==> src/rtl/pipeline_hazard_controller.sv <==
// Pipeline sequencing controller: load-use stalls, taken-branch flushes and the
// multiply/divide start/wait handshake. Define STALL_PERF_EN to build the stall counter.
module pipeline_hazard_controller #(
  parameter int MD_TIMEOUT = 32
) (
  input  logic        clk,
  input  logic        rst,
  input  logic [3:0]  id_op1,
  input  logic [3:0]  id_op2,
  input  logic        id_uses_op1,
  input  logic        id_uses_op2,
  input  logic        id_is_muldiv,
  input  logic        ex_mem_read,
  input  logic [3:0]  ex_dest,
  input  logic        branch_taken,
  input  logic        md_done,
  output logic        md_start,
  output logic        pc_write,
  output logic        if_id_write,
  output logic        if_id_flush,
  output logic        id_ex_flush,
  output logic        md_error,
  output logic [15:0] stall_cycles
);

  typedef enum logic [1:0] {
    RUN,
    MD_BUSY,
    MD_RELEASE
  } state_t;

  localparam logic [5:0] CNT_LAST = 6'(MD_TIMEOUT - 1);

  state_t     state;
  state_t     state_next;
  logic [5:0] md_count;
  logic       lu_hazard;
  logic       md_timeout_hit;

  // Register 0 is hardwired, so a load targeting it can never feed a consumer.
  assign lu_hazard = ex_mem_read && (ex_dest != 4'd0) &&
                     ((id_uses_op1 && (id_op1 == ex_dest)) ||
                      (id_uses_op2 && (id_op2 == ex_dest)));

  assign md_timeout_hit = (state == MD_BUSY) && !md_done && (md_count == CNT_LAST);

  // NOTE: every output gets a default at the top of the block so no path leaves
  // a signal unassigned; a missing default here would infer a latch.
  always_comb begin
    pc_write    = 1'b1;
    if_id_write = 1'b1;
    if_id_flush = 1'b0;
    id_ex_flush = 1'b0;
    md_start    = 1'b0;
    state_next  = state;

    if (rst) begin
      pc_write    = 1'b0;
      if_id_write = 1'b0;
      if_id_flush = 1'b1;
      id_ex_flush = 1'b1;
      state_next  = RUN;
    end else begin
      unique case (state)
        RUN: begin
          if (branch_taken) begin
            if_id_flush = 1'b1;
            id_ex_flush = 1'b1;
          end else if (lu_hazard) begin
            pc_write    = 1'b0;
            if_id_write = 1'b0;
            id_ex_flush = 1'b1;
          end else if (id_is_muldiv) begin
            md_start    = 1'b1;
            pc_write    = 1'b0;
            if_id_write = 1'b0;
            id_ex_flush = 1'b1;
            state_next  = MD_BUSY;
          end
        end
        MD_BUSY: begin
          // EX only holds bubbles here, so a branch resolution cannot occur.
          pc_write    = 1'b0;
          if_id_write = 1'b0;
          id_ex_flush = 1'b1;
          if (md_done || md_timeout_hit) begin
            state_next = MD_RELEASE;
          end
        end
        MD_RELEASE: begin
          // The held mul/div advances without being re-decoded, so no restart.
          state_next = RUN;
        end
        default: begin
          state_next = RUN;
        end
      endcase
    end
  end

  // NOTE: sequential state uses non-blocking assignments so every register
  // samples the pre-edge values regardless of statement order.
  always_ff @(posedge clk) begin
    if (rst) begin
      state    <= RUN;
      md_count <= 6'd0;
      md_error <= 1'b0;
    end else begin
      state <= state_next;
      if (md_start) begin
        md_count <= 6'd0;
      end else if (state == MD_BUSY) begin
        md_count <= md_count + 6'd1;
      end
      if (md_timeout_hit) begin
        md_error <= 1'b1;
      end
    end
  end

`ifdef STALL_PERF_EN
  always_ff @(posedge clk) begin
    if (rst) begin
      stall_cycles <= 16'd0;
    end else if (!pc_write && (stall_cycles != 16'hFFFF)) begin
      stall_cycles <= stall_cycles + 16'd1;
    end
  end
`else
  assign stall_cycles = 16'd0;
`endif

endmodule

==> config.mk <==
export PLATFORM = asap7
export DESIGN_NAME = pipeline_hazard_controller
export DESIGN_NICKNAME = d
export VERILOG_FILES = /design/src/rtl/pipeline_hazard_controller.sv
export SDC_FILE = /design/constraint.sdc
export NUM_CORES = 1
export LEC_CHECK = 0
export BUFFER_PORTS_ARGS = -buffer_cell BUFx4_ASAP7_75t_R
export CAP_MARGIN = 20
export CORE_AREA = 1 1 7.4 7.6
export CORNER = TC
export CTS_CLUSTER_SIZE = 12
export DETAILED_ROUTE_END_ITERATION = 10
export DIE_AREA = 0 0 8.4 8.6
export GPL_ROUTABILITY_DRIVEN = 0
export MAX_ROUTING_LAYER = M5
export SLEW_MARGIN = 20
export SYNTH_ARGS = -nofsm -noshare
export SYNTH_HDL_FRONTEND = slang
export SYNTH_SLANG_ARGS = --single-unit
==> constraint.sdc <==
# times in ps, capacitances in fF
create_clock -name clk -period 225 [get_ports clk]
set_input_delay 11.25 -clock clk [delete_from_list [all_inputs] [get_ports clk]]
set_output_delay 11.25 -clock clk [all_outputs]
set_load 0.5 [all_outputs]
==> results.md, run 1 <==
- After synthesis the cells add up to 11.82 sq um.
- The biggest area contributor in the post-synthesis netlist is DFFHQNx1.
- Summed over all layers, the routed wires come to 241 um.
- The launching element type of the critical path is a flip-flop.
- The number of search-and-repair iterations in the first detailed-routing pass is 2.
- The finished cells cover 16.26 sq um.
- The power per unit of standard cell area is 7787 nW/um^2.
- The wire length of the first global-routing pass is 410 um.
- The arrival time reported for the critical path endpoint is 228 ps.
- The number of storage elements in the synthesis netlist is 9.
- For this block, the via count after detailed routing is 946.
- The synthesized area per cell is 0.1182 sq um.
- The number of hold-slack violations in the final timing report is 0.
- The global routing usage summed across all routing layers is 0.05615.
- The maximum operating frequency is 4.179 GHz.
- Measured along the y axis, the die boundary spans 8.600 um.
- The wire length on M4 is 25 um.
- Clock-pin slew was measured on the worst setup and hold paths at 18 ps.
- The via count of the first global-routing pass is 950.
- The largest net degree at the start of global routing is 11.
- The floorplan step defined a die boundary enclosing 72.24 sq um.
- Ranked by instance count, the synthesized netlist is headed by 18 x BUFx2, 15 x INVx1, 9 x DFFHQNx1.
- The total overflow reported by the global router is 0.
- The TritonCTS clock tree is built.
- The clock group share of total power is 0.271.
- Headroom to the max-slew limit came out at 0.8037.
- The share of layout cells above drive strength 1 is 0.4963.
- The net switching share of the total power is 0.2743.
- The largest fanout of any net on the critical path is 4.
- The number of antenna cells inserted is 0.
- The number of H-tree levels is 1.
- The post-route DRC violation count is 0.
- The clock passes through at most 2 buffers.
- The final reports fail on setup timing.
- The type of element capturing the critical path is an output pin.
- The clock net in this run drives a total of 9 sinks.
- The period utilization is 1.063.
- Summed over all nets, wire length on M3 after detailed routing comes to 118 um.
- The source-to-sink clock delay at the later pin of the worst-skew pair is 38 ps.
- The final max-slew violation count is 0.
- For the final database, setup skew stands at 2.176 ps.
- The root buffer cell chosen for the clock tree is BUFx2.
- The floorplan step set the die width to 8.400 um.
- The number of nets with antenna violations after detailed routing is 0.
- The flow ran to the end, but the final reports show violations.
- In the routed layout, each cell is associated on average with a via count of 5.169.
- The endpoint of the most critical setup path is md_start.
- For this run, the slowest stage of the critical path takes 57 ps.
- The placed instances occupy a cell area of 15.56 sq um.
- The placed wire-length estimate after detailed placement is 214 um.
- After detailed routing, the wire length on M2 is 85 um.
- The post-layout instance count excluding filler cells is 183.
- The slack of the critical path is -14.27 ps.
- The number of fill cells in the layout is 212.
- At the pin with the least slew margin, the transition time is 62.81 ps.
- In the synthesized netlist the async set-or-reset flop fraction comes to 0.
- Across all hold checks on the routed design, the worst slack comes to 3.626 ps.
- The share of synthesized area in the top cell type comes to 0.2219.
- Setup repair after global routing could not meet its margin everywhere.
- The share of the core filled with cells is 0.3937.
- The starting density of the core is 0.2864.
- Of the total power, combinational logic draws 0.335.
- In this run, the number of DRC markers left after iteration 0 of detailed routing was 11.
- The count of buffers inserted at the top-level ports is 25.
- The critical register-to-register path endpoint is md_count[3]$_SDFFE_PP0P_.
- The internal power of the cells totals 0.09185 mW.
- Traced cell by cell, the critical path runs through BUFx3 -> NAND2x2 -> OR3x1 -> NOR2x1 -> AND3x1 -> BUFx4f.
- Adding up every negative setup slack in the final design gives -34.62 ps.
- The worst hold path belongs to the class in -> reg.
- The Yosys warning count is 1.
- Relative to the synthesized area, the layout overhead comes to 37.49%.
- The routed design could run at a clock period as short as 239.3 ps.
- The cell count of the worst reg-to-reg path is 5.
- The reg-to-reg setup timing slack is 6 ps.
- The core region is 41.29 sq um.
- The peak supply drop is 1159 uV.
- 42 I/O pins were placed.
- The worst setup path category is reg -> out.
- For this design the total switching power over the nets is 0.03473 mW.
- Synthesis instantiated 32 different standard cells from the library.
- After detailed placement, the design holds a cell count of 175.
- At the worst endpoint, the required time is 214 ps.
- The slowest stage of the critical path belongs to the cell DFFHQNx1.
- For this design the static power due to leakage is 13.86 nW.
- The critical path starts at state[1]$_SDFFE_PP0P_.
- In the synthesized netlist the dominant register cell turns out to be DFFHQNx1.
- In this run the core area contains 24 standard-cell rows.
- By area the synthesized netlist is led by DFFHQNx1 22%, BUFx2 11%, XOR2x2 8.1%.
- The share of total power dissipated in sequential elements is 0.393.
- The detailed-route wire length per cell is 1.317 um.
- Setup violations remaining at the end of the flow were counted as 3.
- The count of nets after finishing is 156.
- The dominant cell by count in the synthesized netlist is BUFx2.
- TritonCTS created 3 clock buffers.
- In this run the critical register-to-register path is launched from state[0]$_SDFFE_PP0P_.
- Synthesis produced a netlist whose cell count is 100.
- The multi-input combinational cells in the finished layout cover a total of 7.246 sq um.
- The number of max-cap violations is 0.
- The sequential cell area fraction in the yosys report is 0.2219.
- The area occupied by registers is 2.624 sq um.
final cells by class:
class,count,area share
Sequential cell,9,0.1614
Multi-Input combinational cell,57,0.4457
Tap cell,48,0.08610
Timing Repair Buffer,34,0.2054
Tie cell,16,0.04305
Inverter,15,0.04036
Clock buffer,4,0.01794
flip-flops by register name (all words and copies together), names as in the netlist:
register	count
md_count	6
state	2
md_error	1
worst min-delay path by stage:
stage          slack [ps]  depth (start not counted)               endpoint  startpoint
6_report                4                          3  md_error$_SDFFE_PP0P_     md_done
5_1_grt                 3                          3  md_error$_SDFFE_PP0P_     md_done
4_1_cts                 4                          3  md_error$_SDFFE_PP0P_     md_done
3_5_place_dp           35                          2  md_error$_SDFFE_PP0P_         rst
3_3_place_gp           35                          2  md_error$_SDFFE_PP0P_         rst
2_1_floorplan          23                          2  md_error$_SDFFE_PP0P_     md_done
cells by family after synthesis:
kind of cell / Yosys count / synth area share
other: 1 / 0.003699
and+or+nand+nor: 27 / 0.2256
DFF: 9 / 0.2219
AOI/OAI and AO/OA: 19 / 0.2318
xor gates and xnor gates: 11 / 0.1504
buffers and inverters: 33 / 0.1665
power by group through the flow:
stage | clock network (mW) | registers [mW] | logic, mW
2_1_floorplan | 0 | 0.0520 | 0.0267
3_3_place_gp | 0 | 0.0519 | 0.0392
3_5_place_dp | 0 | 0.0520 | 0.0395
4_1_cts | 0.0348 | 0.0498 | 0.0424
5_1_grt | 0.0363 | 0.0498 | 0.0447
6_report | 0.0343 | 0.0498 | 0.0425
repair_timing:
item,4_1_cts,5_1_grt
pin swaps,2,0
resized for setup,2,0
setup buffers,3,0
hold buffers,1,0
hold endpoints to repair,2,0
endpoints found under the setup margin,4,3
cells in the final DEF, fill, tap and decap left out, types with 2 or more instances in the layout:
cell type,synthesis,routed
BUFx2,18,5
OR4x1,4,4
TIELOx1,1,16
AND2x2,2,2
BUFx4,0,24
OA211x2,7,7
XOR2x2,6,6
OR3x1,4,4
INVx1,15,15
OR5x1,2,2
NAND2x1,4,3
AND4x1,2,2
BUFx3,0,8
XNOR2x2,4,4
AND3x1,3,3
OR4x2,2,2
DFFHQNx1,9,9
metrics by stage:
step	power (mW)	setup WS [ps]
global route	0.1307	-21.43
finish	0.1266	-14.27
detailed placement	0.09146	10.18
floorplan	0.07870	6.266
global placement	0.09110	11.25
CTS	0.1271	-15.15
worst max-delay path: cells and delay by family, from the launching register on:
family	cells	cell delay, ps
flops	1	57
simple gates	4	88
buf+inv	2	45
per-layer routing:
layer / part of all wire / track usage
M2: 0.35 / 0.08604
M3: 0.49 / 0.08816
M4: 0.10 / 0.02249
M5: 0.046 / 0.01285
M6: 0 / -
M7: 0 / -
Power figures use the tool's default switching activity.
==> run 2, diff against run 1 <==
==> constraint.sdc (replaced) <==
# times in ps, capacitances in fF
create_clock -name clk -period 310 [get_ports clk]
set_input_delay 15.5 -clock clk [delete_from_list [all_inputs] [get_ports clk]]
set_output_delay 15.5 -clock clk [all_outputs]
set_load 0.5 [all_outputs]
==> results.md, run 2 (synthesized netlist as in run 1, its figures left out) <==
- The flow ran to the end, and the final reports show no timing, DRC or antenna violations.
- The number of buffers created by CTS is 3.
- The total clock sinks is 9.
- The type of the most critical hold path is in -> reg.
- In this run the vertical extent of the chip is 8.600 um.
- The number of hold-slack violations in the final timing report is 0.
- Static timing analysis puts the maximum clock frequency at 3.669 GHz.
- The floorplan step set the die width to 8.400 um.
- The switching power is 0.02473 mW.
- The clock-pin slew reported for the worst setup and hold paths after clock tree synthesis is 18 ps.
- 0 antenna diodes ended up in the layout.
- The first global-routing pass estimated 395 um of wire.
- For the worst setup path, the data arrival time is 257 ps.
- The detailed router finished its first iteration with 29 violations.
- The total area of multi-input combinational cells is 7.188 sq um.
- The post-placement cell area is 15.12 sq um.
- The number of fill cells in the layout is 214.
- STA classifies the critical path endpoint as an output pin.
- The core region is 41.29 sq um.
- The register name with the most flops is md_count.
- The number of H-tree levels is 1.
- Dividing the final minimum period by the clock period gives 0.8793.
- In the final layout, the registers with the most flip-flops are md_count (6), state (2), md_error (1).
- The clock group share of total power is 0.280.
- The via count of the first global-routing pass came to 954.
- The final max-slew violation count is 0.
- The number of buffers on the longest clock path is 2.
- The worst-case IR drop observed on VDD is 1033 uV.
- The number of search-and-repair iterations in the first detailed-routing pass is 3.
- The M2 layer wirelength in the final routing is 87 um.
- In this run the power density over the cells is 5790 nW/um^2.
- The top-level I/O count is 42.
- Input and output buffers added on the ports amount to 25.
- Summed over all nets, wire length on M4 after detailed routing comes to 20 um.
- The routed length on M3 is 118 um.
- The share of the core filled with cells is 0.3750.
- The number of max-cap violations is 0.
- The TritonCTS clock tree is built.
- Of the total power, combinational logic draws 0.311.
- Setup repair after global routing left no endpoint under its margin.
- The starting density of the core is 0.2864.
- The tree is rooted in a BUFx2.
- The worst-case headroom to the max-slew limit is 0.8046.
- The register with the most flip-flops in the layout has 6 of them.
- The area occupied by registers is 2.624 sq um.
- The internal power of the cells totals 0.06490 mW.
- Relative to the synthesized area, the layout overhead comes to 30.95%.
- After detailed routing, the total wire length is 236 um.
- Entering global routing, the biggest net connects 11 pins.
- The number of placement rows is 24.
- The top cell types in the final layout, fill and taps aside, are 25 x BUFx4, 16 x TIELOx1, 15 x INVx1, 9 x DFFHQNx1, 7 x OA211x2.
- The global routing usage summed across all routing layers is 0.05539.
- The count of nets left with antenna violations once routing finished came out at 0.
- The leakage power of the design is 12.33 nW.
- After detailed routing, the number of vias per cell comes to 5.154.
- The placed wire-length estimate after detailed placement is 203.2 um.
- Across the routed clock network, the largest skew measured is 2.149 ps.
- The finished cells cover 15.48 sq um.
- For this run the aggregate overflow at the end of global routing stands at 0.
- The total number of vias is 902.
- The count of nets after finishing is 148.
- The share of layout cells above drive strength 1 is 0.4567.
- At the pin with the least slew margin, the transition time is 62.53 ps.
- The source-to-sink clock delay at the later pin of the worst-skew pair is 39 ps.
- Of the total power, registers draw 0.409.
- Of the total power, the share spent switching nets is 0.2759.
- The critical path in this run is classified as reg -> out.
- Leaving out fill and tap cells, the most frequent cell in the layout is BUFx4.
- The post-route DRC violation count is 0.
- STA classifies the critical path startpoint as a flip-flop.
- The count of final setup violators is 0.
- The post-cts gate resize count is 0.
- Of all nets on the critical path, the largest fanout is 7.
- The sum of negative setup slack is 0 ps.
- The critical path data required time is 295 ps.
- The detailed-route wire length per cell is 1.349 um.
- The clock period minus final worst setup slack is 272.6 ps.
- The die covers 72.24 sq um.
==> run 2: metal layers <==
metal | GRT usage | part of all wire | up-vias
M1 | - | - | 374
M2 | 0.08460 | 0.37 | 451
M3 | 0.08643 | 0.50 | 54
M4 | 0.02071 | 0.085 | 23
M5 | 0.01519 | 0.042 | 0
M6 | - | 0 | 0
M7 | - | 0 | -
==> run 2: timing repair <==
| action | 4_1_cts | 5_1_grt |
|---|---|---|
| hold endpoints to repair | 2 | 0 |
| hold buffers | 1 | 0 |
| setup buffers | 0 | 0 |
==> run 2: metrics by stage <==
step                hold WS (ps)  setup slack (ps)  instances  power, mW
floorplan                  27.28             91.27        115    0.05712
global placement           38.97             83.39        170    0.06540
detailed placement         39.62             81.17        170    0.06557
finish                     9.348             37.41        175    0.08965
global route               8.149             25.97        175    0.09309
CTS                        8.720             36.02        175    0.08995
==> run 2: power by group through the flow <==
stage / clock (mW) / sequential, mW / combinational [mW]
6_report: 0.0251 / 0.0367 / 0.0279
5_1_grt: 0.0270 / 0.0366 / 0.0294
4_1_cts: 0.0254 / 0.0366 / 0.0279
3_5_place_dp: 0 / 0.0379 / 0.0277
3_3_place_gp: 0 / 0.0379 / 0.0275
2_1_floorplan: 0 / 0.0377 / 0.0194
==> run 2: final timing paths <==
path / startpoint / to / slack, ps / depth (start not counted)
max: state[0]$_SDFFE_PP0P_ / pc_write / 37 / 5
min: md_done / md_error$_SDFFE_PP0P_ / 9 / 3
max reg2reg: state[1]$_SDFFE_PP0P_ / md_count[3]$_SDFFE_PP0P_ / 86 / 4
min reg2reg: md_error$_SDFFE_PP0P_ / md_error$_SDFFE_PP0P_ / 53 / 1
==> run 2: worst max-delay path: stages (launching register included) <==
cell      delay (ps)
DFFHQNx1          72
INVx1             28
NAND2x1           25
OA211x2           46
AO31x2            22
BUFx4             25
==> run 2: final cells by class <==
class | instances | share of cell area
tap | 48 | 0.09040
timing repair buffer | 26 | 0.1695
sequential | 9 | 0.1695
inverter | 15 | 0.04237
tie | 16 | 0.04520
clock buffer | 4 | 0.01883
multi-input combinational | 57 | 0.4642
==> run 3, diff against run 2 <==
--- a/config.mk
+++ b/config.mk
@@ -14,6 +14,7 @@
 export DIE_AREA = 0 0 8.4 8.6
 export GPL_ROUTABILITY_DRIVEN = 0
 export MAX_ROUTING_LAYER = M5
+export REMOVE_ABC_BUFFERS = 1
 export SLEW_MARGIN = 20
 export SYNTH_ARGS = -nofsm -noshare
 export SYNTH_HDL_FRONTEND = slang
==> results.md, run 3 (synthesized netlist as in run 1, its figures left out) <==
- The clock period minus final worst setup slack is 274.0 ps.
- The detailed-route wire length per cell is 1.394 um.
- After clock tree synthesis, the setup repair step added 0 buffers.
- The setup skew after layout is 2.186 ps.
- The highest metal layer carrying signal wires in the routed design is M5.
- Data on the critical path is required at its endpoint by 295 ps.
- The worst setup path is of the reg -> out kind.
- The total number of vias is 898.
- The clock passes through at most 2 buffers.
- Port buffering added 25 buffers.
- Setup slack on the worst reg-to-reg path comes out at 85 ps.
- CTS built an H-tree with a depth of 1.
- The net count of the finished layout is 148.
- The M2 layer wirelength in the final routing is 91 um.
- The library cell used most frequently in the layout, excluding fill and tap cells, is BUFx4.
- The run finished with clean final reports.
- During I/O placement, the number of pins put on the boundary was 42.
- The die covers 72.24 sq um.
- The number of hold-slack violations in the final timing report is 0.
- In the routed design, unresolved DRC markers number 0.
- The worst-case headroom to the max-slew limit is 0.8064.
- The placed wire-length estimate after detailed placement is 211.1 um.
- The register with the most flip-flops in the layout has 6 of them.
- After clock tree synthesis, the clock-pin slew on the worst setup and hold paths is 18 ps.
- The register with the most flip-flops in the final layout is md_count.
- Dividing the detail-routed via count by the number of cells gives 5.131.
- The type of the most critical hold path is in -> reg.
- The transition at the pin with the smallest max-transition slack is 61.96 ps.
- The first detailed-routing pass ran for 2 iterations.
- The routed length on M3 is 111 um.
- The post-cts gate resize count is 0.
- Leaving out fill and tap cells, the most frequent cells in the layout are 25 x BUFx4, 16 x TIELOx1, 15 x INVx1, 9 x DFFHQNx1, 7 x OA211x2.
- The peak supply drop is 1052 uV.
- The largest fanout of any net on the critical path is 7.
- The horizontal extent of the die is 8.400 um.
- The number of nets with antenna violations after detailed routing is 0.
- The slack of the critical path is 36.00 ps.
- The repair_antennas step left the layout with diodes totalling 0.
- The tool flagged a number of max-cap violations equal to 0.
- The core region is 41.29 sq um.
- The total overflow reported by the global router is 0.
- The leakage power of the design is 12.33 nW.
- The global routing usage summed across all routing layers is 0.05763.
- The number of placement rows is 24.
- Timing would allow up to 3.650 GHz.
- Setup repair after global routing left no endpoint under its margin.
- The first global-routing pass estimated 399 um of wire.
- TritonCTS built the clock tree.
- The final max-slew violation count is 0.
- Prior to clock tree synthesis, the placed netlist has a worst setup slack of 80.09 ps.
- Entering global routing, the biggest net connects 11 pins.
- Setup violations remaining at the end of the flow were counted as 0.
- The largest registers in the layout are md_count (6), state (2), md_error (1).
- The total clock sinks is 9.
- From synthesis to final layout, the design area changed by 30.95%.
- Summed over all failing endpoints, the final setup total negative slack is 0 ps.
- In this run, CTS created clock tree buffers numbering 3.
- The starting density of the core is 0.2864.
- The source-to-sink clock delay at the later pin of the worst-skew pair is 39 ps.
- From bottom edge to top edge, the die measures 8.600 um.
- The power after layout is 0.08945 mW.
- The first routing iteration left 19 violations.
- The number of buffers inserted by hold repair at cts is 1.
- The period utilization is 0.8839.
- The post-detailed-routing wire length is 244 um.
- STA classifies the critical path startpoint as a flip-flop.
- CTS placed an instance of BUFx2 at the clock tree root.
- In the final layout, the share of cells above drive strength 1 is 0.4567.
- The wire length on M4 is 23 um.
- The type of element capturing the critical path is an output pin.
- The via count of the first global-routing pass came to 957.
- Data on the critical path arrives at its endpoint at 259 ps.
- The power per unit of standard cell area is 5777 nW/um^2.
==> run 3: cell counts in the layout (fill, tap and decap cells not counted) <==
No cell type changed its count.
==> run 3: per-layer routing <==
layer | vias up | GRT usage
M3 | 62 | 0.08427
M7 | - | -
M1 | 374 | -
M4 | 26 | 0.02308
M5 | 0 | 0.02629
M2 | 436 | 0.08412
M6 | 0 | -
==> run 3: area by class of cell <==
cell class | count | area (sq um)
clock buffer | 4 | 0.2916
tie | 16 | 0.6998
fill | 217 | 25.81
tap | 48 | 1.400
timing repair buffer | 26 | 2.624
multi-input combinational | 57 | 7.188
inverter | 15 | 0.6561
sequential | 9 | 2.624
==> run 3: critical path: stages, from the launching register on <==
cell and delay [ps]:
DFFHQNx1 71, INVx1 28, NAND2x1 26, OA211x2 47, AO31x2 22, BUFx4 25
==> run 3: through the flow <==
step	hold slack [ps]	area, sq um	instances	utilization
floorplan	10.21	11.17	97	-
global placement	39.09	15.12	170	0.3662
global route	5.805	15.48	175	0.3750
detailed placement	39.20	15.12	170	0.3662
finish	7.837	15.48	175	0.3750
CTS	7.410	15.48	175	0.3750
==> run 3: report_power, final <==
| part | switching, mW | internal (mW) | total [mW] | leakage, nW |
|---|---|---|---|---|
| Clock | 0.0118 | 0.0130 | 0.0248 | 0.273 |
| Sequential | 0.00122 | 0.0355 | 0.0367 | 1.98 |
| Combinational | 0.0115 | 0.0164 | 0.0279 | 10.1 |
| Total | 0.0245 | 0.0649 | 0.0894 | 12.3 |
==> run 3: worst paths after layout <==
check	startpoint	endpoint	cells after the start
worst max-delay path	state[0]$_SDFFE_PP0P_	if_id_write	5
worst min-delay path	md_done	md_error$_SDFFE_PP0P_	3
worst max register to register	state[1]$_SDFFE_PP0P_	md_count[3]$_SDFFE_PP0P_	4
worst min register to register	md_error$_SDFFE_PP0P_	md_error$_SDFFE_PP0P_	1
